The PDK used here is ASAP7 with modified .lib files: the timing, capacitance and power values were changed, while the .lef, .gds and wire RC files are unchanged. All results below are for the modified .lib, and differ from what the original PDK gives.

[config.mk]
export PLATFORM = asap7
export DESIGN_NAME = ising_jmem_arbiter
export DESIGN_NICKNAME = d
export VERILOG_FILES = /design/src/rtl/ising_jmem_arbiter.sv
export SDC_FILE = /design/constraint.sdc
export NUM_CORES = 1
export LEC_CHECK = 0
export BUFFER_PORTS_ARGS = -buffer_cell BUFx2_ASAP7_75t_R
export CORE_AREA = 1 1 26.7 26.9
export CORNER = WC
export CTS_CLUSTER_SIZE = 40
export DETAILED_ROUTE_END_ITERATION = 10
export DIE_AREA = 0 0 27.7 27.9
export PLACE_DENSITY = 0.42
export SYNTH_ARGS = -nofsm -noshare
export SYNTH_HDL_FRONTEND = slang
export SYNTH_SLANG_ARGS = --single-unit
export TNS_END_PERCENT = 20
export WC_NLDM_LIB_FILES = /design/modified/asap7sc7p5t_AO_RVT_SS_nldm_211120.lib /design/modified/asap7sc7p5t_INVBUF_RVT_SS_nldm_220122.lib /design/modified/asap7sc7p5t_OA_RVT_SS_nldm_211120.lib /design/modified/asap7sc7p5t_SIMPLE_RVT_SS_nldm_211120.lib /design/modified/asap7sc7p5t_SEQ_RVT_SS_nldm_220123.lib
[constraint.sdc]
# times in ps, capacitances in fF
create_clock -name clk_i -period 400 [get_ports clk_i]
set_input_delay 20 -clock clk_i [delete_from_list [all_inputs] [get_ports clk_i]]
set_output_delay 20 -clock clk_i [all_outputs]
set_load 1 [all_outputs]
[src/rtl/ising_jmem_arbiter.sv]
// Ising J-memory read arbiter.
// Shares one read-only J-memory port between the spin-load path and the
// compute path. The effective mode selects which paths may issue. A mode
// change is applied only after every issued read has been answered. Responses
// come back in order, and a small tag FIFO records which path owns each one.
module ising_jmem_arbiter #(
  parameter int AddrWidth      = 8,
  parameter int DataWidth      = 256,
  parameter int MaxOutstanding = 2
) (
  input  logic                 clk_i,
  input  logic                 rst_i,
  input  logic [1:0]           mode_i,
  input  logic                 ld_req_i,
  input  logic [AddrWidth-1:0] ld_addr_i,
  output logic                 ld_gnt_o,
  output logic                 ld_rvalid_o,
  output logic [DataWidth-1:0] ld_rdata_o,
  input  logic                 cp_req_i,
  input  logic [AddrWidth-1:0] cp_addr_i,
  output logic                 cp_gnt_o,
  output logic                 cp_rvalid_o,
  output logic [DataWidth-1:0] cp_rdata_o,
  output logic                 mem_q_valid_o,
  output logic [AddrWidth-1:0] mem_q_addr_o,
  input  logic                 mem_q_ready_i,
  input  logic                 mem_p_valid_i,
  input  logic [DataWidth-1:0] mem_p_data_i,
  output logic [1:0]           mode_o,
  output logic                 draining_o,
  output logic                 err_o
);

  localparam int CntW = $clog2(MaxOutstanding + 1);
  localparam int PtrW = (MaxOutstanding > 1) ? $clog2(MaxOutstanding) : 1;

  localparam logic [1:0] MODE_LOAD    = 2'd0;
  localparam logic [1:0] MODE_COMPUTE = 2'd1;
  localparam logic [1:0] MODE_SHARED  = 2'd2;
  localparam logic [1:0] MODE_HALT    = 2'd3;

  // Tag value stored per outstanding read: which path owns the response.
  localparam logic TAG_LD = 1'b0;
  localparam logic TAG_CP = 1'b1;

  typedef enum logic {
    ST_RUN   = 1'b0,
    ST_DRAIN = 1'b1
  } state_t;

  state_t              state_reg, state_next;
  logic [1:0]          mode_reg, mode_next;
  logic                last_cp_reg;
  logic                err_reg;
  logic [CntW-1:0]     count_reg;
  logic [PtrW-1:0]     wr_ptr_reg;
  logic [PtrW-1:0]     rd_ptr_reg;
  logic                tag_reg [MaxOutstanding];
  logic [MaxOutstanding-1:0] tag_we;

  logic mode_match;
  logic ld_elig;
  logic cp_elig;
  logic sel_valid;
  logic sel_cp;
  logic fifo_empty;
  logic fifo_not_full;
  logic q_valid;
  logic grant;
  logic pop;
  logic head_tag;

  // Wrap-around increment for the tag FIFO pointers (depth need not be 2^n).
  function automatic logic [PtrW-1:0] ptr_inc(input logic [PtrW-1:0] p);
    if (p == PtrW'(MaxOutstanding - 1)) begin
      return '0;
    end
    return p + 1'b1;
  endfunction

  // Request eligibility and round-robin selection between the two paths.
  always_comb begin
    mode_match    = (mode_i == mode_reg);
    ld_elig       = ld_req_i & ((mode_reg == MODE_LOAD) | (mode_reg == MODE_SHARED));
    cp_elig       = cp_req_i & ((mode_reg == MODE_COMPUTE) | (mode_reg == MODE_SHARED));
    sel_valid     = ld_elig | cp_elig;
    // On a tie, compute wins only when load was granted last.
    sel_cp        = cp_elig & (~ld_elig | ~last_cp_reg);
    fifo_empty    = (count_reg == '0);
    fifo_not_full = (count_reg < CntW'(MaxOutstanding));
    head_tag      = tag_reg[rd_ptr_reg];
    // Issue is withheld in reset so no grant can leak while state clears.
    q_valid       = ~rst_i & (state_reg == ST_RUN) & mode_match & sel_valid & fifo_not_full;
    grant         = q_valid & mem_q_ready_i;
    pop           = ~rst_i & mem_p_valid_i & ~fifo_empty;
  end

  // FSM state register together with the effective mode.
  always_ff @(posedge clk_i) begin
    if (rst_i) begin
      state_reg <= ST_RUN;
      mode_reg  <= MODE_HALT;
    end else begin
      state_reg <= state_next;
      mode_reg  <= mode_next;
    end
  end

  // FSM next state: drain on any mode request change, adopt the new mode once idle.
  always_comb begin
    state_next = state_reg;
    mode_next  = mode_reg;
    case (state_reg)
      ST_RUN: begin
        if (!mode_match) begin
          state_next = ST_DRAIN;
        end
      end
      ST_DRAIN: begin
        if (fifo_empty) begin
          state_next = ST_RUN;
          mode_next  = mode_i;
        end
      end
      default: begin
        state_next = ST_RUN;
      end
    endcase
  end

  // FSM outputs: memory request, grants and response steering.
  always_comb begin
    draining_o    = (state_reg == ST_DRAIN);
    mode_o        = mode_reg;
    err_o         = err_reg;
    mem_q_valid_o = q_valid;
    mem_q_addr_o  = '0;
    if (q_valid) begin
      mem_q_addr_o = sel_cp ? cp_addr_i : ld_addr_i;
    end
    ld_gnt_o      = grant & ~sel_cp;
    cp_gnt_o      = grant & sel_cp;
    ld_rvalid_o   = pop & (head_tag == TAG_LD);
    cp_rvalid_o   = pop & (head_tag == TAG_CP);
    ld_rdata_o    = mem_p_data_i;
    cp_rdata_o    = mem_p_data_i;
  end

  // Per-entry write enables for the tag FIFO storage.
  generate
    for (genvar gi = 0; gi < MaxOutstanding; gi++) begin : g_tag_we
      assign tag_we[gi] = grant & (wr_ptr_reg == PtrW'(gi));
    end
  endgenerate

  // Tag FIFO storage: records the owner of each issued read.
  always_ff @(posedge clk_i) begin
    if (rst_i) begin
      for (int i = 0; i < MaxOutstanding; i++) begin
        tag_reg[i] <= TAG_LD;
      end
    end else begin
      for (int i = 0; i < MaxOutstanding; i++) begin
        if (tag_we[i]) begin
          tag_reg[i] <= sel_cp;
        end
      end
    end
  end

  // Tag FIFO pointers and occupancy (occupancy is the outstanding-read count).
  always_ff @(posedge clk_i) begin
    if (rst_i) begin
      wr_ptr_reg <= '0;
      rd_ptr_reg <= '0;
      count_reg  <= '0;
    end else begin
      if (grant) begin
        wr_ptr_reg <= ptr_inc(wr_ptr_reg);
      end
      if (pop) begin
        rd_ptr_reg <= ptr_inc(rd_ptr_reg);
      end
      case ({grant, pop})
        2'b10:   count_reg <= count_reg + CntW'(1);
        2'b01:   count_reg <= count_reg - CntW'(1);
        default: count_reg <= count_reg;
      endcase
    end
  end

  // Round-robin pointer: remembers which path won the last actual grant.
  always_ff @(posedge clk_i) begin
    if (rst_i) begin
      last_cp_reg <= 1'b1;
    end else if (grant) begin
      last_cp_reg <= sel_cp;
    end
  end

  // Sticky error: a response arrived with nothing outstanding.
  always_ff @(posedge clk_i) begin
    if (rst_i) begin
      err_reg <= 1'b0;
    end else if (mem_p_valid_i && fifo_empty) begin
      err_reg <= 1'b1;
    end
  end

endmodule
[asap7_excerpts/config.mk]
# From asap7/config.mk (excerpt)
# The design's config.mk overrides what is set with ?=.
export DONT_USE_CELLS          = *x1p*_ASAP7* *xp*_ASAP7*
export DONT_USE_CELLS          += SDF* ICG*
export IO_PLACER_H             ?= M4
export IO_PLACER_V             ?= M5
export PLACE_DENSITY ?= 0.60
export MIN_ROUTING_LAYER       ?= M2
export MIN_CLK_ROUTING_LAYER   ?= M4
export MAX_ROUTING_LAYER       ?= M7
[asap7_excerpts/tech.lef]
# From asap7/lef/asap7_tech_1x_201209.lef (excerpt)
LAYER M2
  TYPE ROUTING ;
  DIRECTION HORIZONTAL ;
  WIDTH 0.018 ;
  PITCH 0.045 0.036 ;
END M2
LAYER M3
  TYPE ROUTING ;
  DIRECTION VERTICAL ;
  PITCH 0.036 ;
  WIDTH 0.018 ;
END M3
LAYER M4
  TYPE ROUTING ;
  DIRECTION HORIZONTAL ;
  PITCH 0.048 ;
  WIDTH 0.024 ;
END M4
LAYER M5
  TYPE ROUTING ;
  DIRECTION VERTICAL ;
  PITCH 0.048 ;
  WIDTH 0.024 ;
END M5
LAYER M6
  TYPE ROUTING ;
  DIRECTION HORIZONTAL ;
  PITCH 0.064 ;
  WIDTH 0.032 ;
END M6
LAYER M7
  TYPE ROUTING ;
  DIRECTION VERTICAL ;
  PITCH 0.064 ;
  WIDTH 0.032 ;
  TYPE ROUTING ;
  DIRECTION VERTICAL ;
END M7
# From asap7/lef/asap7sc7p5t_28_R_1x_220121a.lef (excerpt)
SITE asap7sc7p5t
  CLASS CORE ;
  SIZE 0.054 BY 0.270 ;
END asap7sc7p5t
[asap7_excerpts/setRC.tcl]
# From asap7/setRC.tcl (excerpt)
# Resistance in kohm and capacitance in fF, per um of wire. Final timing uses extracted values instead.
set_layer_rc -layer M2 -resistance 4.62311E-02 -capacitance 1.84542E-01
set_layer_rc -layer M3 -resistance 3.63251E-02 -capacitance 1.53955E-01
set_layer_rc -layer M4 -resistance 2.03083E-02 -capacitance 1.89434E-01
set_layer_rc -layer M5 -resistance 1.93005E-02 -capacitance 1.71593E-01
set_layer_rc -layer M6 -resistance 1.18619E-02 -capacitance 1.76146E-01
set_layer_rc -layer M7 -resistance 1.25311E-02 -capacitance 1.47030E-01
set_wire_rc -signal -resistance 3.23151E-02 -capacitance 1.73323E-01
set_wire_rc -clock -resistance 5.13971E-02 -capacitance 1.44549E-01
[asap7_excerpts/modified/cells.lib]
/* Modified .lib (not the original ASAP7 values) */
/* An excerpt, not the whole library; the values are the modified ones that the flow read. It holds,
   for a selection of cell families, the type with the most instances after synthesis of run 1. It
   also covers part of the worst setup path after layout of run 1. Some of that path's arcs have
   their delay table, with only the index points near the path's slews and loads. Of an arc's
   conditions, only those that set its delay on the path are kept. Further tables are examples, with
   their first few index points only. All files have the units and conditions of the first.
   Everything else is left out. */
/* /design/modified/asap7sc7p5t_AO_RVT_SS_nldm_211120.lib (modified) */
library (asap7sc7p5t_AO_RVT_SS_nldm_211120) {
  delay_model : table_lookup;
  capacitive_load_unit (1,ff);
  leakage_power_unit : "1pW";
  time_unit : "1ps";
  voltage_unit : "1V";
  input_threshold_pct_fall : 50;
  input_threshold_pct_rise : 50;
  nom_voltage : 0.63;
  output_threshold_pct_fall : 50;
  output_threshold_pct_rise : 50;
  slew_lower_threshold_pct_fall : 10;
  slew_lower_threshold_pct_rise : 10;
  slew_upper_threshold_pct_fall : 90;
  slew_upper_threshold_pct_rise : 90;
  lu_table_template (delay_template_7x7_x1) {
    variable_1 : input_net_transition;
    variable_2 : total_output_net_capacitance;
  }
  cell (AO21x1_ASAP7_75t_R) {
    area : 0.08748;
    leakage_power () {
      value : 1244.54;
    }
    pin (Y) {
      direction : output;
      function : "(A1 * A2) + (B)";
      max_capacitance : 46.08;
      timing () {
        related_pin : "A1";
        timing_sense : positive_unate;
        timing_type : combinational;
        cell_rise (delay_template_7x7_x1) {
          index_1 ("5, 10, 20");
          index_2 ("0.72, 1.44");
          values ( \
            "29.1912, 35.4029", \
            "30.685, 36.9004", \
            "33.5742, 39.749" \
          );
        }
      }
    }
    pin (A1) {
      direction : input;
      capacitance : 0.483636;
    }
    pin (A2) {
      direction : input;
      capacitance : 0.496557;
    }
    pin (B) {
      direction : input;
      capacitance : 0.497393;
    }
  }
}
/* /design/modified/asap7sc7p5t_INVBUF_RVT_SS_nldm_220122.lib (modified) */
library (asap7sc7p5t_INVBUF_RVT_SS_nldm_211120) {
  lu_table_template (delay_template_7x7_x1) {
    variable_1 : input_net_transition;
    variable_2 : total_output_net_capacitance;
  }
  power_lut_template (power_template_7x7_x1) {
    variable_1 : input_transition_time;
    variable_2 : total_output_net_capacitance;
  }
  cell (BUFx2_ASAP7_75t_R) {
    area : 0.0729;
    leakage_power () {
      value : 1621.87;
    }
    pin (Y) {
      direction : output;
      function : "A";
      max_capacitance : 92.16;
      internal_power () {
        related_pin : "A";
        rise_power (power_template_7x7_x1) {
          index_1 ("5, 10, 20");
          index_2 ("1.44, 2.88");
          values ( \
            "0.112286, 0.1174", \
            "0.110734, 0.115677", \
            "0.107318, 0.111507" \
          );
        }
      }
    }
    pin (A) {
      direction : input;
      capacitance : 0.552085;
    }
  }
  cell (BUFx3_ASAP7_75t_R) {
    area : 0.08748;
    pin (Y) {
      direction : output;
      function : "A";
      max_capacitance : 92.16;
      timing () {
        related_pin : "A";
        timing_sense : positive_unate;
        timing_type : combinational;
        cell_fall (delay_template_7x7_x1) {
          index_1 ("10, 20");
          index_2 ("1.44, 2.88");
          values ( \
            "28.5466, 32.204", \
            "32.4933, 36.1544" \
          );
        }
      }
    }
    pin (A) {
      direction : input;
      capacitance : 0.640601;
    }
  }
  cell (INVx1_ASAP7_75t_R) {
    area : 0.04374;
    leakage_power () {
      value : 530.369;
    }
    pin (Y) {
      direction : output;
      function : "!A";
      max_capacitance : 46.08;
      timing () {
        related_pin : "A";
        timing_sense : negative_unate;
        timing_type : combinational;
        cell_rise (delay_template_7x7_x1) {
          index_1 ("5, 10, 20");
          index_2 ("0.72, 1.44");
          values ( \
            "12.42, 18.2791", \
            "14.6319, 20.5314", \
            "19.0125, 25.036" \
          );
        }
      }
    }
    pin (A) {
      direction : input;
      capacitance : 0.613492;
    }
  }
}
/* /design/modified/asap7sc7p5t_OA_RVT_SS_nldm_211120.lib (modified) */
library (asap7sc7p5t_OA_RVT_SS_nldm_211120) {
  lu_table_template (delay_template_7x7_x1) {
    variable_1 : input_net_transition;
    variable_2 : total_output_net_capacitance;
  }
  cell (OA21x2_ASAP7_75t_R) {
    area : 0.10206;
    leakage_power () {
      value : 2121.33;
    }
    pin (Y) {
      direction : output;
      function : "(A1 * B) + (A2 * B)";
      max_capacitance : 92.16;
      timing () {
        related_pin : "B";
        timing_sense : positive_unate;
        timing_type : combinational;
        when : "(A1 * !A2)";
        cell_fall (delay_template_7x7_x1) {
          index_1 ("5, 10, 20");
          index_2 ("1.44, 2.88");
          values ( \
            "20.9552, 24.7256", \
            "22.3801, 26.1488", \
            "25.5195, 29.292" \
          );
        }
      }
    }
    pin (A1) {
      direction : input;
      capacitance : 0.543785;
    }
    pin (A2) {
      direction : input;
      capacitance : 0.575499;
    }
    pin (B) {
      direction : input;
      capacitance : 0.563504;
    }
  }
}
/* /design/modified/asap7sc7p5t_SIMPLE_RVT_SS_nldm_211120.lib (modified) */
library (asap7sc7p5t_SIMPLE_RVT_SS_nldm_211120) {
  lu_table_template (delay_template_7x7_x1) {
    variable_1 : input_net_transition;
    variable_2 : total_output_net_capacitance;
  }
  power_lut_template (power_template_7x7_x1) {
    variable_1 : input_transition_time;
    variable_2 : total_output_net_capacitance;
  }
  cell (AND2x2_ASAP7_75t_R) {
    area : 0.08748;
    leakage_power () {
      value : 1513.17;
    }
    pin (Y) {
      direction : output;
      function : "(A * B)";
      max_capacitance : 92.16;
      internal_power () {
        related_pin : "B";
        rise_power (power_template_7x7_x1) {
          index_1 ("5, 10, 20");
          index_2 ("1.44, 2.88");
          values ( \
            "0.120798, 0.126061", \
            "0.11932, 0.124235", \
            "0.116231, 0.120783" \
          );
        }
      }
    }
    pin (A) {
      direction : input;
      capacitance : 0.483296;
    }
    pin (B) {
      direction : input;
      capacitance : 0.529619;
    }
  }
  cell (AND3x4_ASAP7_75t_R) {
    area : 0.20412;
    pin (Y) {
      direction : output;
      function : "(A * B * C)";
      max_capacitance : 184.32;
      timing () {
        related_pin : "C";
        timing_sense : positive_unate;
        timing_type : combinational;
        cell_fall (delay_template_7x7_x1) {
          index_1 ("10, 20, 40");
          index_2 ("2.88, 5.76, 11.52");
          values ( \
            "56.6273, 63.732, 75.2528", \
            "61.1634, 68.2231, 79.8245", \
            "71.0457, 78.1398, 89.7349" \
          );
        }
      }
    }
    pin (A) {
      direction : input;
      capacitance : 1.00402;
    }
    pin (B) {
      direction : input;
      capacitance : 0.958651;
    }
    pin (C) {
      direction : input;
      capacitance : 0.993061;
    }
  }
  cell (NAND2x1_ASAP7_75t_R) {
    area : 0.08748;
    leakage_power () {
      value : 948.507;
    }
    pin (Y) {
      direction : output;
      function : "(!A) + (!B)";
      max_capacitance : 46.08;
      timing () {
        related_pin : "A";
        timing_sense : negative_unate;
        timing_type : combinational;
        cell_rise (delay_template_7x7_x1) {
          index_1 ("5, 10, 20");
          index_2 ("0.72, 1.44");
          values ( \
            "19.3231, 25.4502", \
            "21.4456, 27.6253", \
            "26.0124, 32.1546" \
          );
        }
      }
    }
    pin (A) {
      direction : input;
      capacitance : 0.943397;
    }
    pin (B) {
      direction : input;
      capacitance : 0.942933;
    }
  }
  cell (NOR2x1_ASAP7_75t_R) {
    area : 0.08748;
    leakage_power () {
      value : 1136.13;
    }
    pin (Y) {
      direction : output;
      function : "(!A * !B)";
      max_capacitance : 46.08;
      timing () {
        related_pin : "A";
        timing_sense : negative_unate;
        timing_type : combinational;
        cell_rise (delay_template_7x7_x1) {
          index_1 ("5, 10, 20");
          index_2 ("0.72, 1.44");
          values ( \
            "18.6859, 24.917", \
            "20.8729, 27.1503", \
            "24.6589, 30.9832" \
          );
        }
      }
    }
    pin (A) {
      direction : input;
      capacitance : 1.07183;
    }
    pin (B) {
      direction : input;
      capacitance : 1.08945;
    }
  }
  cell (OR3x1_ASAP7_75t_R) {
    area : 0.08748;
    leakage_power () {
      value : 865.253;
    }
    pin (Y) {
      direction : output;
      function : "(A) + (B) + (C)";
      max_capacitance : 46.08;
      timing () {
        related_pin : "A";
        timing_sense : positive_unate;
        timing_type : combinational;
        cell_rise (delay_template_7x7_x1) {
          index_1 ("5, 10, 20");
          index_2 ("0.72, 1.44, 2.88");
          values ( \
            "17.3257, 21.7149, 30.1256", \
            "18.8964, 23.3072, 31.7575", \
            "22.0288, 26.4162, 34.7704" \
          );
        }
      }
    }
    pin (A) {
      direction : input;
      capacitance : 0.406392;
    }
    pin (B) {
      direction : input;
      capacitance : 0.378068;
    }
    pin (C) {
      direction : input;
      capacitance : 0.378454;
    }
  }
  cell (XOR2x1_ASAP7_75t_R) {
    area : 0.17496;
    leakage_power () {
      value : 1546.02;
    }
    pin (Y) {
      direction : output;
      function : "(A * !B) + (!A * B)";
      max_capacitance : 46.08;
      timing () {
        related_pin : "A";
        timing_sense : positive_unate;
        timing_type : combinational;
        when : "!B";
        cell_fall (delay_template_7x7_x1) {
          index_1 ("40, 80");
          index_2 ("0.72, 1.44");
          values ( \
            "48.478, 51.9108", \
            "57.3617, 60.969" \
          );
        }
      }
    }
    pin (A) {
      direction : input;
      capacitance : 1.37943;
    }
    pin (B) {
      direction : input;
      capacitance : 1.38696;
    }
  }
}
/* /design/modified/asap7sc7p5t_SEQ_RVT_SS_nldm_220123.lib (modified) */
library (asap7sc7p5t_SEQ_RVT_SS_nldm_220123) {
  lu_table_template (delay_template_7x7) {
    variable_1 : input_net_transition;
    variable_2 : total_output_net_capacitance;
  }
  power_lut_template (passive_power_template_7x1) {
    variable_1 : input_transition_time;
  }
  cell (DFFHQNx1_ASAP7_75t_R) {
    area : 0.2916;
    leakage_power () {
      value : 2077.84;
    }
    pin (QN) {
      direction : output;
      function : "IQN";
      max_capacitance : 46.08;
      timing () {
        related_pin : "CLK";
        timing_sense : non_unate;
        timing_type : rising_edge;
        cell_fall (delay_template_7x7) {
          index_1 ("5, 10, 20, 40");
          index_2 ("2.88, 5.76, 11.52");
          values ( \
            "84.0063, 101.713, 130.728", \
            "85.7005, 103.412, 132.423", \
            "89.0572, 106.776, 135.735", \
            "95.4096, 113.132, 142.143" \
          );
        }
      }
    }
    pin (CLK) {
      direction : input;
      capacitance : 0.361777;
      internal_power () {
        when : "(!D * !QN)";
        fall_power (passive_power_template_7x1) {
          index_1 ("5, 10");
          values ( \
            "0.442276, 0.440215" \
          );
        }
      }
    }
    pin (D) {
      direction : input;
      capacitance : 0.425028;
    }
    ff (IQN,IQNN) {
      clocked_on : "CLK";
      next_state : "!D";
    }
  }
}
Results with the modified .lib:
# == After elaboration in Yosys (flattened, before gate mapping) ==
# Memories as Yosys holds them, arrays and structs flattened. A register that Yosys moved wholly into a read port is not among the register bits.
# Index checks and enable logic that the tools add are counted.
# Widths: inputs -> output; s select.
# classes
n_reduce_logical,5
bitwise,30
shift,0
eq_ne,5
div,0
n_addsub,4
magnitude_cmp,1
muxes,28
multipliers,0
# ops
op,count
$mux 1,24
$and 1x1->1,16
$mux 8,2
$not 1->1,8
$or 1x1->1,6
$eq 2x1->1 const B,2
$eq 2x2->1 const B,2
$logic_not 2->1,2
$pmux 2 s2,1
$add 1x1->1 const B,2
$add 2x1->2 const B,1
$eq 2x2->1,1
$lt 2x2->1 const B,1
$pmux 1 s2,1
$reduce_and 2->1,1
$reduce_bool 2->1,1
$sub 2x1->2 const B,1
$logic_and 1x1->1,1
# word_totals
ff_bits,9
output_inout_bits,529
input_bits,280
latchBits,0
romBits,0
mem_count,1
mem_bits_rw,2
# mem_list
memory,depth,width,read_ports,rd_clocked_by_memory_dff,write_ports,line,source
tag_reg,2,1,1,1,2,58,logic tag_reg [MaxOutstanding];

# == Depth between registers and ports, before layout ==
# Gate-level depths: netlist of run 1.
# logic_depth
depth_word,12
depth_mapped,7
depth_no_buf,5

# == Worst setup path after synthesis of run 1 ==
# Ideal clock, no wire load.
# synth_timing
path_kind,flip-flop to flip-flop
startpoint,register mode_reg[0] (netlist: mode_o[0])
endpoint,memory tag_reg[0]
period_less_slack_ps,450.9
setup_slack_ps,-50.9
path_stages_with_launch,7
arrival_ps,425.4
cell_sequence,DFFHQNx1 -> XOR2x1 -> AND3x2 -> AND3x4 -> AND3x4 -> AO32x1 -> BUFx3
# synth_rtl
item,line,source
from (decl),52,"logic [1:0] mode_reg, mode_next;"
from (signal assigned),105,mode_reg <= mode_next;
to (decl),58,

# == Final worst setup path of run 1 ==
# layout_timing
startpoint,register mode_reg[0] (netlist: mode_o[0])
endpoint,output port mem_q_addr_o[0]
# layout_via
elab_chain_cells,8
word_cells_on_any_way,17
cone_classes,eq/ne: 3; mux: 2; bitwise: 11; reduce/logical: 1
# layout_lines
item,line,source
$eq 2x2->1 or $logic_not 2->1 (tied branches),"84, 85",
$or 1x1->1,84,ld_elig = ld_req_i & ((mode_reg == MODE_LOAD) | (mode_reg == MODE_SHARED));
$and 1x1->1,84,
$not 1->1,88,sel_cp = cp_elig & (~ld_elig | ~last_cp_reg);
$or 1x1->1,88,
$and 1x1->1,88,
$mux 8,139,mem_q_addr_o = sel_cp ? cp_addr_i : ld_addr_i;
$mux 8 (*),138,if (q_valid) begin
to (decl),25,"output logic [AddrWidth-1:0] mem_q_addr_o,"
# Mark *: on every way between the ends. The rest lies on a longest branch, timed or not.

# == Cells and area after synthesis of run 1, for the excerpt's cell types ==
# synth_cells_by_type
cell,count,total_area_um2
BUFx2,514,37.471
AND2x2,20,1.750
OA21x2,13,1.327
DFFHQNx1,12,3.499
INVx1,8,0.350
AO21x1,6,0.525
OR3x1,5,0.437
AND3x4,2,0.408
XOR2x1,2,0.350
NAND2x1,2,0.175
BUFx3,1,0.087
NOR2x1,1,0.087
types not in the excerpt (16),31,3.426
total,617,49.893

# == Worst setup path after layout of run 1, arc by arc ==
# With extracted wires. A load is pins plus wire; the timer also models wire resistance, so a delay can differ from the table's value at that load.
# layout_path_start
path_kind,flip-flop to output port
launch_clock_arrival_ps,64.7
# layout_path_arcs
cell,pins,edge_in_out,wire_delay_in_ps,input_transition_ps,fanout,load_fF,arc_delay_ps
DFFHQNx1,CLK to QN,rise to fall,0.0,17.1,4,3.83,93.8
XOR2x1,A to Y,fall to fall,0.2,60.9,1,0.99,54.4
AND3x4,C to Y,fall to fall,0.1,29.5,2,2.48,64.8
BUFx6f,A to Y,fall to fall,0.1,23.0,2,1.93,31.0
AND3x4,C to Y,fall to fall,0.2,11.5,2,3.20,57.9
BUFx6f,A to Y,fall to fall,0.6,25.9,5,3.29,33.7
OA21x2,B to Y,fall to fall,0.5,14.3,1,0.76,21.9
BUFx3,A to Y,fall to fall,0.1,11.9,1,1.25,28.8
# layout_capture
arrival_ps,453.0
t_required_ps,380.0
setup_slack_ps,-73.0

Results with the modified .lib:
==> impl_metrics.env, run 1 <==
export IMPL_reg2reg_slack_ps=-5
export IMPL_grt_overflow=0
export IMPL_dpl_hpwl_um=2202
export IMPL_start_kind="flip-flop"
export IMPL_grt_usage_pct=3.465
export IMPL_cts_buffer_depth=2
export IMPL_final_layout_size_suffix_gt1_share_pct=69.09
export IMPL_drt_initial_drc_count=26
export IMPL_report_final_slew_viol_count=0
export IMPL_core_area_sq_um=657.9
export IMPL_postSynth_asyncResetShare_pct=0
export IMPL_status="finished, violations left"
export IMPL_clkTransAtPathRegs_ps=17
export IMPL_cts_max_level=1
export IMPL_cp_end_kind="primary output"
export IMPL_synth_seq_cells=12
export IMPL_die_area_sq_um=772.8
export IMPL_violations="setup timing"
export IMPL_clk_latency_ps=65
export IMPL_placed_cells=397
export IMPL_grt_max_degree=10
export IMPL_stdcell_count=403
export IMPL_via_per_inst=5.655
export IMPL_synthDistinctLibCells=28
export IMPL_worst_slew_pin_slew_ps=70.03
export IMPL_netlist_area_sq_um=49.89
export IMPL_hold_slack_ps=10.89
export IMPL_drv_cap=0
export IMPL_place_gp_congestion=0.5098
export IMPL_r2r_cells=7
export IMPL_syn_inst=617
export IMPL_ir_drop_uv=812.7
export IMPL_endpoint="mem_q_addr_o[0]"
export IMPL_grt_pass1_wl_um=2719
export IMPL_wirelength_um=2464
export IMPL_slew_headroom_pct=78.12
export IMPL_m4WireLength_um=658
export IMPL_setup_ws_ps=-72.99
export IMPL_die_w_um=27.70
export IMPL_path_class="reg -> out"
export IMPL_m2Wirelength_um=251
export IMPL_post_route_min_period_ps=473.0
export IMPL_cts_tree="built"
export IMPL_drt_pass1_iterations=3
export IMPL_finalSetupTns_ps=-739.2
export IMPL_crit_reg2reg_launch="mode_o[0]"
export IMPL_hold_class="in -> reg"
export IMPL_worstSetupStartpoint="mode_o[0]"
export IMPL_critPathMaxFanout=5
export IMPL_synthToLayoutAreaGrowth_pct=-50.23
export IMPL_syn_avg_cell_area_sq_um=0.08086
export IMPL_synth_warnings=1
export IMPL_min_period_over_period_pct=118.2
export IMPL_io_pins=809
export IMPL_start_util_pct=7.583
export IMPL_syn_nets=897
export IMPL_antennaDiodeCount=0
export IMPL_r2r_end="wr_ptr_reg"
export IMPL_p_leak_nw=242.3
export IMPL_cts_buffers=3
export IMPL_skew_ps=1.263
export IMPL_vias=2279
export IMPL_final_nets=447
export IMPL_finalHoldViolations=0
export IMPL_route_m3_wl_um=657
export IMPL_setup_violations=12
export IMPL_arrival_ps=453
export IMPL_power_density_mw_per_mm2=3151
export IMPL_cts_hold_buf=0
export IMPL_cts_root_buf="BUFx8"
export IMPL_drc=0
export IMPL_finalPower_uw=78.23
export IMPL_postRouteAntennaNets=0
export IMPL_required_ps=380
export IMPL_io_buffers=40
export IMPL_fmaxAchievable_mhz=2114
export IMPL_rsz0062_at_grt="true"
export IMPL_ys_seq_area_share_pct=7.013
export IMPL_rows=95
export IMPL_first_global_vias=2140
export IMPL_cts_sinks=12
export IMPL_wl_per_cell_um=6.114
export IMPL_synth_flop_cell="DFFHQNx1"
export IMPL_die_y_um=27.90
placed cells by master (no fill, tap or decap), drive strengths merged:
cell,instances
INV,11
NAND2,2
OAI21,3
BUF,65
OR4,1
OA21,13
OA211,2
NOR2,1
DFFHQN,12
AND2,21
XOR2,3
NAND3,1
AND3,10
AO21,6
OR2,1
AO32,1
AO22,2
AOI21,4
AOI22,1
OR3,5
critical path: stages, from the launching register on:
cell and delay, ps:
DFFHQNx1 94, XOR2x1 54, AND3x4 65, BUFx6f 31, AND3x4 58, BUFx6f 34, OA21x2 22, BUFx3 29
per-stage QoR:
stage / utilization (%) / cell area (sq um) / worst slack [ps]
final: 3.774 / 24.83 / -72.99
after global routing: 3.774 / 24.83 / -82.81
after CTS: 3.750 / 24.67 / -76.15
after detailed placement: 3.581 / 23.56 / -24.33
after global placement: 3.581 / 23.56 / -21.84
after floorplan: - / 49.99 / -38.29
per-layer routing:
| metal | global-route usage (%) | up-vias | share of wire, % |
|---|---|---|---|
| M7 | 0.3060 | - | 1.0 |
| M4 | 4.901 | 686 | 27 |
| M2 | 1.991 | 657 | 10 |
| M5 | 5.365 | 253 | 28 |
| M6 | 2.518 | 24 | 7.0 |
| M1 | - | 472 | - |
| M3 | 4.331 | 187 | 27 |
what timing repair did:
item	4_1_cts	5_1_grt
cloned	1	0
setup buffers	1	1
pin swaps	5	6
endpoints found under the setup margin	13	15
resized for setup	19	4
cell families after synthesis:
group / Yosys count / share of synthesized area [%]
AOI/OAI and AO/OA: 32 / 6.897
and+or+nand+nor: 42 / 8.153
xor gates and xnor gates: 3 / 1.023
DFF: 12 / 7.013
buffers and inverters: 528 / 76.91
worst min path at each step:
stage                      start               to  slack (ps)  cells past startpoint
2_1_floorplan      mem_p_valid_i     count_reg[1]          37                      2
3_3_place_gp   mem_p_data_i[124]  cp_rdata_o[124]          40                      0
3_5_place_dp   mem_p_data_i[124]  cp_rdata_o[124]          40                      0
4_1_cts            mem_p_valid_i     count_reg[1]          10                      3
5_1_grt            mem_p_valid_i     count_reg[1]          13                      3
6_report           mem_p_valid_i     count_reg[1]          11                      3
final cells by class:
class / instances / area [sq um]
Inverter: 11 / 0.5249
Multi-Input combinational cell: 77 / 8.281
Fill cell: 2429 / 633.1
Sequential cell: 12 / 3.499
Tap cell: 238 / 6.940
Clock buffer: 3 / 0.5249
Timing Repair Buffer: 62 / 5.059
report_power, final:
| group | leakage [nW] | switching (mW) | internal (mW) | total (mW) |
|---|---|---|---|---|
| clock network | 8.51 | 0.00818 | 0.0163 | 0.0245 |
| registers | 22.1 | 0.000987 | 0.0290 | 0.0300 |
| logic | 212 | 0.0124 | 0.0111 | 0.0238 |
| total | 242 | 0.0216 | 0.0564 | 0.0782 |
cells in the mapped netlist (all sizes together) (3+ instances only):
master	number	area share [%]
BUF	517	76
AND2	21	3.8
OA21	13	2.7
DFFHQN	12	7.0
INV	11	1.1
AND3	10	2.3
AO21	6	1.1
OR3	5	0.88
AOI21	4	0.94
OAI21	3	0.70
XOR2	3	1.0
(Power assumes the default switching activity.)
==> run 2: changes to the inputs <==
--- a/config.mk
+++ b/config.mk
@@ -5,13 +5,13 @@
 export SDC_FILE = /design/constraint.sdc
 export NUM_CORES = 1
 export LEC_CHECK = 0
-export BUFFER_PORTS_ARGS = -buffer_cell BUFx2_ASAP7_75t_R
-export CORE_AREA = 1 1 26.7 26.9
+export CORE_AREA = 1 1 27 27.2
 export CORNER = WC
 export CTS_CLUSTER_SIZE = 40
 export DETAILED_ROUTE_END_ITERATION = 10
-export DIE_AREA = 0 0 27.7 27.9
-export PLACE_DENSITY = 0.42
+export DIE_AREA = 0 0 28 28.2
+export DONT_BUFFER_PORTS = 1
+export PLACE_DENSITY = 0.3
 export SYNTH_ARGS = -nofsm -noshare
 export SYNTH_HDL_FRONTEND = slang
 export SYNTH_SLANG_ARGS = --single-unit
Results with the modified .lib:
==> run 2 against run 1 <==
Against the previous run: the flow still finishes with violations (setup timing); sequential power hardly changed; count of clock-buffer cells in the layout up 1; sequential cell count unchanged; clock power rose by 15%; clock skew about the same; power is 1.8% lower; hold slack worse by 9.8 ps; wire length decreased by 22%; non-clock buffer count fell by 33; largest power group unchanged.
==> impl_metrics.env, run 2 (synthesis results as in run 1) <==
export IMPL_status="finished, violations left"
export IMPL_violations="setup timing"
export IMPL_cts_max_level=1
export IMPL_setup_violations=16
export IMPL_power_density_mw_per_mm2=3401
export IMPL_drt_pass1_iterations=3
export IMPL_post_route_min_period_ps=448.2
export IMPL_drv_cap=0
export IMPL_io_pins=809
export IMPL_crit_chain="BUFx3 > AND2x4 > BUFx2 > OA21x2 > AND3x4 > BUFx6f"
export IMPL_hp_start="rst_i"
export IMPL_first_global_vias=1874
export IMPL_p_leak_nw=198.3
export IMPL_final_nets=416
export IMPL_top_layer="M7"
export IMPL_arrival_ps=428
export IMPL_core_area_sq_um=673.2
export IMPL_start_util_pct=7.411
export IMPL_io_buffers=0
export IMPL_slowest_delay_ps=95
export IMPL_die_w_um=28
export IMPL_r2r_cells=7
export IMPL_crit_slowest_cell="DFFHQNx1"
export IMPL_stdcell_area_sq_um=22.58
export IMPL_rsz0062_at_grt="true"
export IMPL_layout_common_cells="AND2x2 (20), BUFx2 (19), OA21x2 (14)"
export IMPL_dpl_hpwl_um=1616
export IMPL_cts_buffer_depth=2
export IMPL_cp_num_cells=6
export IMPL_grt_usage_pct=2.613
export IMPL_crit_family="buffers and inverters"
export IMPL_finalSetupTns_ps=-522.9
export IMPL_stdcell_count=376
export IMPL_route_m3_wl_um=375
export IMPL_antennaDiodeCount=0
export IMPL_skew_ps=1.308
export IMPL_wl_per_cell_um=5.133
export IMPL_start_kind="flip-flop"
export IMPL_min_period_over_period_pct=112.1
export IMPL_hold_class="in -> reg"
export IMPL_fin_util_pct=3.355
export IMPL_cts_sinks=12
export IMPL_rows=96
export IMPL_vias=2074
export IMPL_required_ps=380
export IMPL_crit_reg2reg_launch="mode_o[1]"
export IMPL_worst_slew_pin_slew_ps=78.47
export IMPL_synthToLayoutAreaGrowth_pct=-54.73
export IMPL_finalHoldViolations=0
export IMPL_m4WireLength_um=618
export IMPL_die_y_um=28.20
export IMPL_clkTransAtPathRegs_ps=19
export IMPL_slew_headroom_pct=75.48
export IMPL_cts_tree="built"
export IMPL_drc=0
export IMPL_wirelength_um=1930
export IMPL_fmaxAchievable_mhz=2231
export IMPL_path_class="reg -> out"
export IMPL_cts_root_buf="BUFx8"
export IMPL_grt_max_degree=11
export IMPL_setup_ws_ps=-48.22
export IMPL_die_area_sq_um=789.6
export IMPL_finalPower_uw=76.82
export IMPL_hold_slack_ps=1.075
export IMPL_final_common_cell="AND2x2"
export IMPL_grt_overflow=0
export IMPL_postRouteAntennaNets=0
export IMPL_placed_cells=357
export IMPL_critPathMaxFanout=5
export IMPL_grt_pass1_wl_um=2188
export IMPL_ir_drop_uv=1034
export IMPL_worstSetupStartpoint="mode_o[1]"
export IMPL_place_area_sq_um=20.41
export IMPL_report_final_slew_viol_count=0
export IMPL_m2Wirelength_um=247
export IMPL_via_per_inst=5.516
export IMPL_clk_latency_ps=65
export IMPL_pre_cts_slack_ps=-14.14
export IMPL_cp_num_buf_inv=3
export IMPL_cp_end_kind="primary output"
export IMPL_place_gp_congestion=0.4952
export IMPL_holdPathStages=2
export IMPL_drt_initial_drc_count=40
export IMPL_cts_buffers=3
export IMPL_final_layout_size_suffix_gt1_share_pct=60.74
run 2: cell types whose count changed in the layout (fill, tap and decap cells not counted), sizes merged:
cell	previous run	this run
BUF	65	33
OA21	13	14
OAI21	3	4
run 2: final timing paths:
check | to | slack [ps]
max | cp_gnt_o | -48
min | count_reg[1] | 1
max reg2reg | tag_reg[0] | -29
min reg2reg | flip-flop | 105
run 2: repair_timing:
action                                 CTS  global route
setup endpoints to repair               14            16
hold buffers                             3             0
endpoints found under the hold margin    9             0
pin swaps                                5            13
setup buffers                            6             3
gates resized for setup                  4            11
gates cloned                             0             3
run 2: report_power, final:
group / switching [mW] / total (mW) / internal, mW
Combinational: 0.00964 / 0.0188 / 0.00895
Sequential: 0.000989 / 0.0300 / 0.0290
Clock: 0.00955 / 0.0281 / 0.0185
Total: 0.0202 / 0.0768 / 0.0564
run 2: cell type report:
| class | instances | area [sq um] |
|---|---|---|
| Fill cell | 2343 | 650.7 |
| Inverter | 11 | 0.5249 |
| Clock buffer | 4 | 0.6124 |
| Tap cell | 241 | 7.028 |
| Sequential cell | 12 | 3.499 |
| Multi-Input combinational cell | 79 | 8.486 |
| Timing Repair Buffer | 29 | 2.435 |
run 2: layer usage:
metal / global-route usage, % / vias to the layer above
M1: - / 417
M2: 1.703 / 623
M3: 2.345 / 170
M4: 4.713 / 604
M5: 4.102 / 253
M6: 1.895 / 7
M7: 0.07768 / -
==> run 3: changes to the inputs <==
--- a/config.mk
+++ b/config.mk
@@ -5,13 +5,14 @@
 export SDC_FILE = /design/constraint.sdc
 export NUM_CORES = 1
 export LEC_CHECK = 0
-export CORE_AREA = 1 1 27 27.2
+export BUFFER_PORTS_ARGS = -buffer_cell BUFx2_ASAP7_75t_R
+export CORE_AREA = 1 1 26.7 26.9
 export CORNER = WC
 export CTS_CLUSTER_SIZE = 40
 export DETAILED_ROUTE_END_ITERATION = 10
-export DIE_AREA = 0 0 28 28.2
-export DONT_BUFFER_PORTS = 1
-export PLACE_DENSITY = 0.3
+export DIE_AREA = 0 0 27.7 27.9
+export GPL_TIMING_DRIVEN = 0
+export PLACE_DENSITY = 0.42
 export SYNTH_ARGS = -nofsm -noshare
 export SYNTH_HDL_FRONTEND = slang
 export SYNTH_SLANG_ARGS = --single-unit
Results with the modified .lib:
==> run 3 against run 2 <==
Against the previous run: fmax down 6.6%; sequential power about the same; critical path type unchanged; hold slack better by 2.7 ps; combinational power increased to 8.2 times the previous value; clock skew increased by 0.36 ps; count of clock-buffer cells in the layout unchanged; wire length increased by 86%; first-iteration DRC count rose by 57%; register-to-register slack worse by 14 ps; non-clock buffer count up 1051; the flow still finishes with violations (setup timing).
==> impl_metrics.env, run 3 (synthesis results as in run 1) <==
export IMPL_cts_root_buf="BUFx8"
export IMPL_pre_cts_slack_ps=-93.52
export IMPL_final_nets=1465
export IMPL_finalPower_uw=212.1
export IMPL_p_int_uw=140.0
export IMPL_via_per_inst=4.787
export IMPL_wirelength_um=3593
export IMPL_cts_buffer_depth=2
export IMPL_cts_max_level=1
export IMPL_grt_pass1_wl_um=4524
export IMPL_worstSetupStartpoint="mode_o[1]"
export IMPL_first_global_vias=6744
export IMPL_postRouteAntennaNets=0
export IMPL_min_period_over_period_pct=119.9
export IMPL_die_y_um=27.90
export IMPL_p_leak_nw=1090
export IMPL_grt_overflow=0
export IMPL_post_route_min_period_ps=479.7
export IMPL_hold_slack_ps=3.758
export IMPL_dpl_hpwl_um=3462
export IMPL_synthToLayoutAreaGrowth_pct=99.77
export IMPL_setup_ws_ps=-79.71
export IMPL_final_common_cell="BUFx2"
export IMPL_die_w_um=27.70
export IMPL_clkTransAtPathRegs_ps=19
export IMPL_required_ps=380
export IMPL_slew_headroom_pct=67.71
export IMPL_status="finished, violations left"
export IMPL_drt_initial_drc_count=63
export IMPL_stdcell_area_sq_um=99.67
export IMPL_report_final_slew_viol_count=0
export IMPL_place_gp_congestion=0.6353
export IMPL_rsz0062_at_grt="true"
export IMPL_power_density_mw_per_mm2=2128
export IMPL_die_area_sq_um=772.8
export IMPL_place_area_sq_um=97.10
export IMPL_drc=0
export IMPL_cp_end_kind="primary output"
export IMPL_start_util_pct=7.583
export IMPL_vias=6807
export IMPL_switching_share_pct=33.51
export IMPL_ir_drop_uv=945.9
export IMPL_finalHoldViolations=0
export IMPL_io_buffers=551
export IMPL_io_pins=809
export IMPL_final_layout_size_suffix_gt1_share_pct=95.69
export IMPL_crit_reg2reg_launch="mode_o[1]"
export IMPL_cts_sinks=12
export IMPL_start_kind="flip-flop"
export IMPL_critPathMaxFanout=5
export IMPL_skew_ps=1.667
export IMPL_fmaxAchievable_mhz=2085
export IMPL_p_comb_share_pct=72.7
export IMPL_cts_tree="built"
export IMPL_hp_start="rst_i"
export IMPL_pwr_share_seq_pct=14.3
export IMPL_worst_slew_pin_slew_ps=103.3
export IMPL_setup_violations=18
export IMPL_hold_class="in -> reg"
export IMPL_drt_pass1_iterations=4
export IMPL_rows=95
export IMPL_layout_common_cells="BUFx2 (1060), AND2x2 (20), OA21x2 (13)"
export IMPL_finalSetupTns_ps=-957.7
export IMPL_antennaDiodeCount=0
export IMPL_drv_cap=0
export IMPL_power_share_clock_pct=13.0
export IMPL_grt_usage_pct=5.013
export IMPL_r2r_cells=7
export IMPL_grt_max_degree=11
export IMPL_cts_buffers=3
export IMPL_path_class="reg -> out"
export IMPL_core_area_sq_um=657.9
export IMPL_violations="setup timing"
export IMPL_clk_latency_ps=66
export IMPL_holdPathStages=3
export IMPL_wl_per_cell_um=2.527
export IMPL_p_sw_uw=71.09
export IMPL_arrival_ps=460
[run 3: per-layer routing]
layer | track usage [%] | wire, um
M7 | 0 | 0
M2 | 6.665 | 832
M4 | 6.178 | 865
M3 | 8.754 | 1354
M5 | 3.695 | 539
M6 | 0 | 0
[run 3: critical path, cell delays in order, from the launching register on]
cell      delay [ps]
DFFHQNx1          88
BUFx3             46
XOR2x1            44
AND3x4            60
AND3x4            59
BUFx6f            36
OA21x2            25
BUFx6f            30
[run 3: final timing paths]
path                                         to  slack (ps)
worst min register to register            err_o          99
worst max-delay path            mem_q_addr_o[1]         -80
worst max register to register       tag_reg[0]         -43
worst min-delay path               count_reg[1]           4
[run 3: cell type report]
class,count,area [sq um]
multi-input cells,77,8.427
fillers,2731,558.3
plain buffers,516,37.79
flip-flops and latches,12,3.499
well taps,238,6.940
clock buffers,4,0.6124
inverters,11,0.5249
repair buffers,564,41.87
[run 3: per-stage QoR]
step | util (%) | instances
4_1_cts | 15.14 | 1420
3_3_place_gp | 14.76 | 1406
2_1_floorplan | - | 617
5_1_grt | 15.15 | 1422
6_report | 15.15 | 1422
3_5_place_dp | 14.76 | 1406
[run 3: power by group through the flow]
stage | Sequential [mW] | Combinational, mW | Clock [mW]
final | 0.0303 | 0.154 | 0.0277
after global routing | 0.0304 | 0.162 | 0.0291
after CTS | 0.0303 | 0.156 | 0.0280
after detailed placement | 0.0316 | 0.153 | 0
after global placement | 0.0316 | 0.154 | 0
after floorplan | 0.0314 | 0.0789 | 0
[run 3: repair_timing]
action / 4_1_cts / 5_1_grt
cloned: 1 / 0
hold buffers: 1 / 0
endpoints found under the hold margin: 3 / 0
pin swaps: 6 / 5
setup endpoints to repair: 18 / 18
setup buffers: 8 / 3
gates resized for setup: 39 / 1
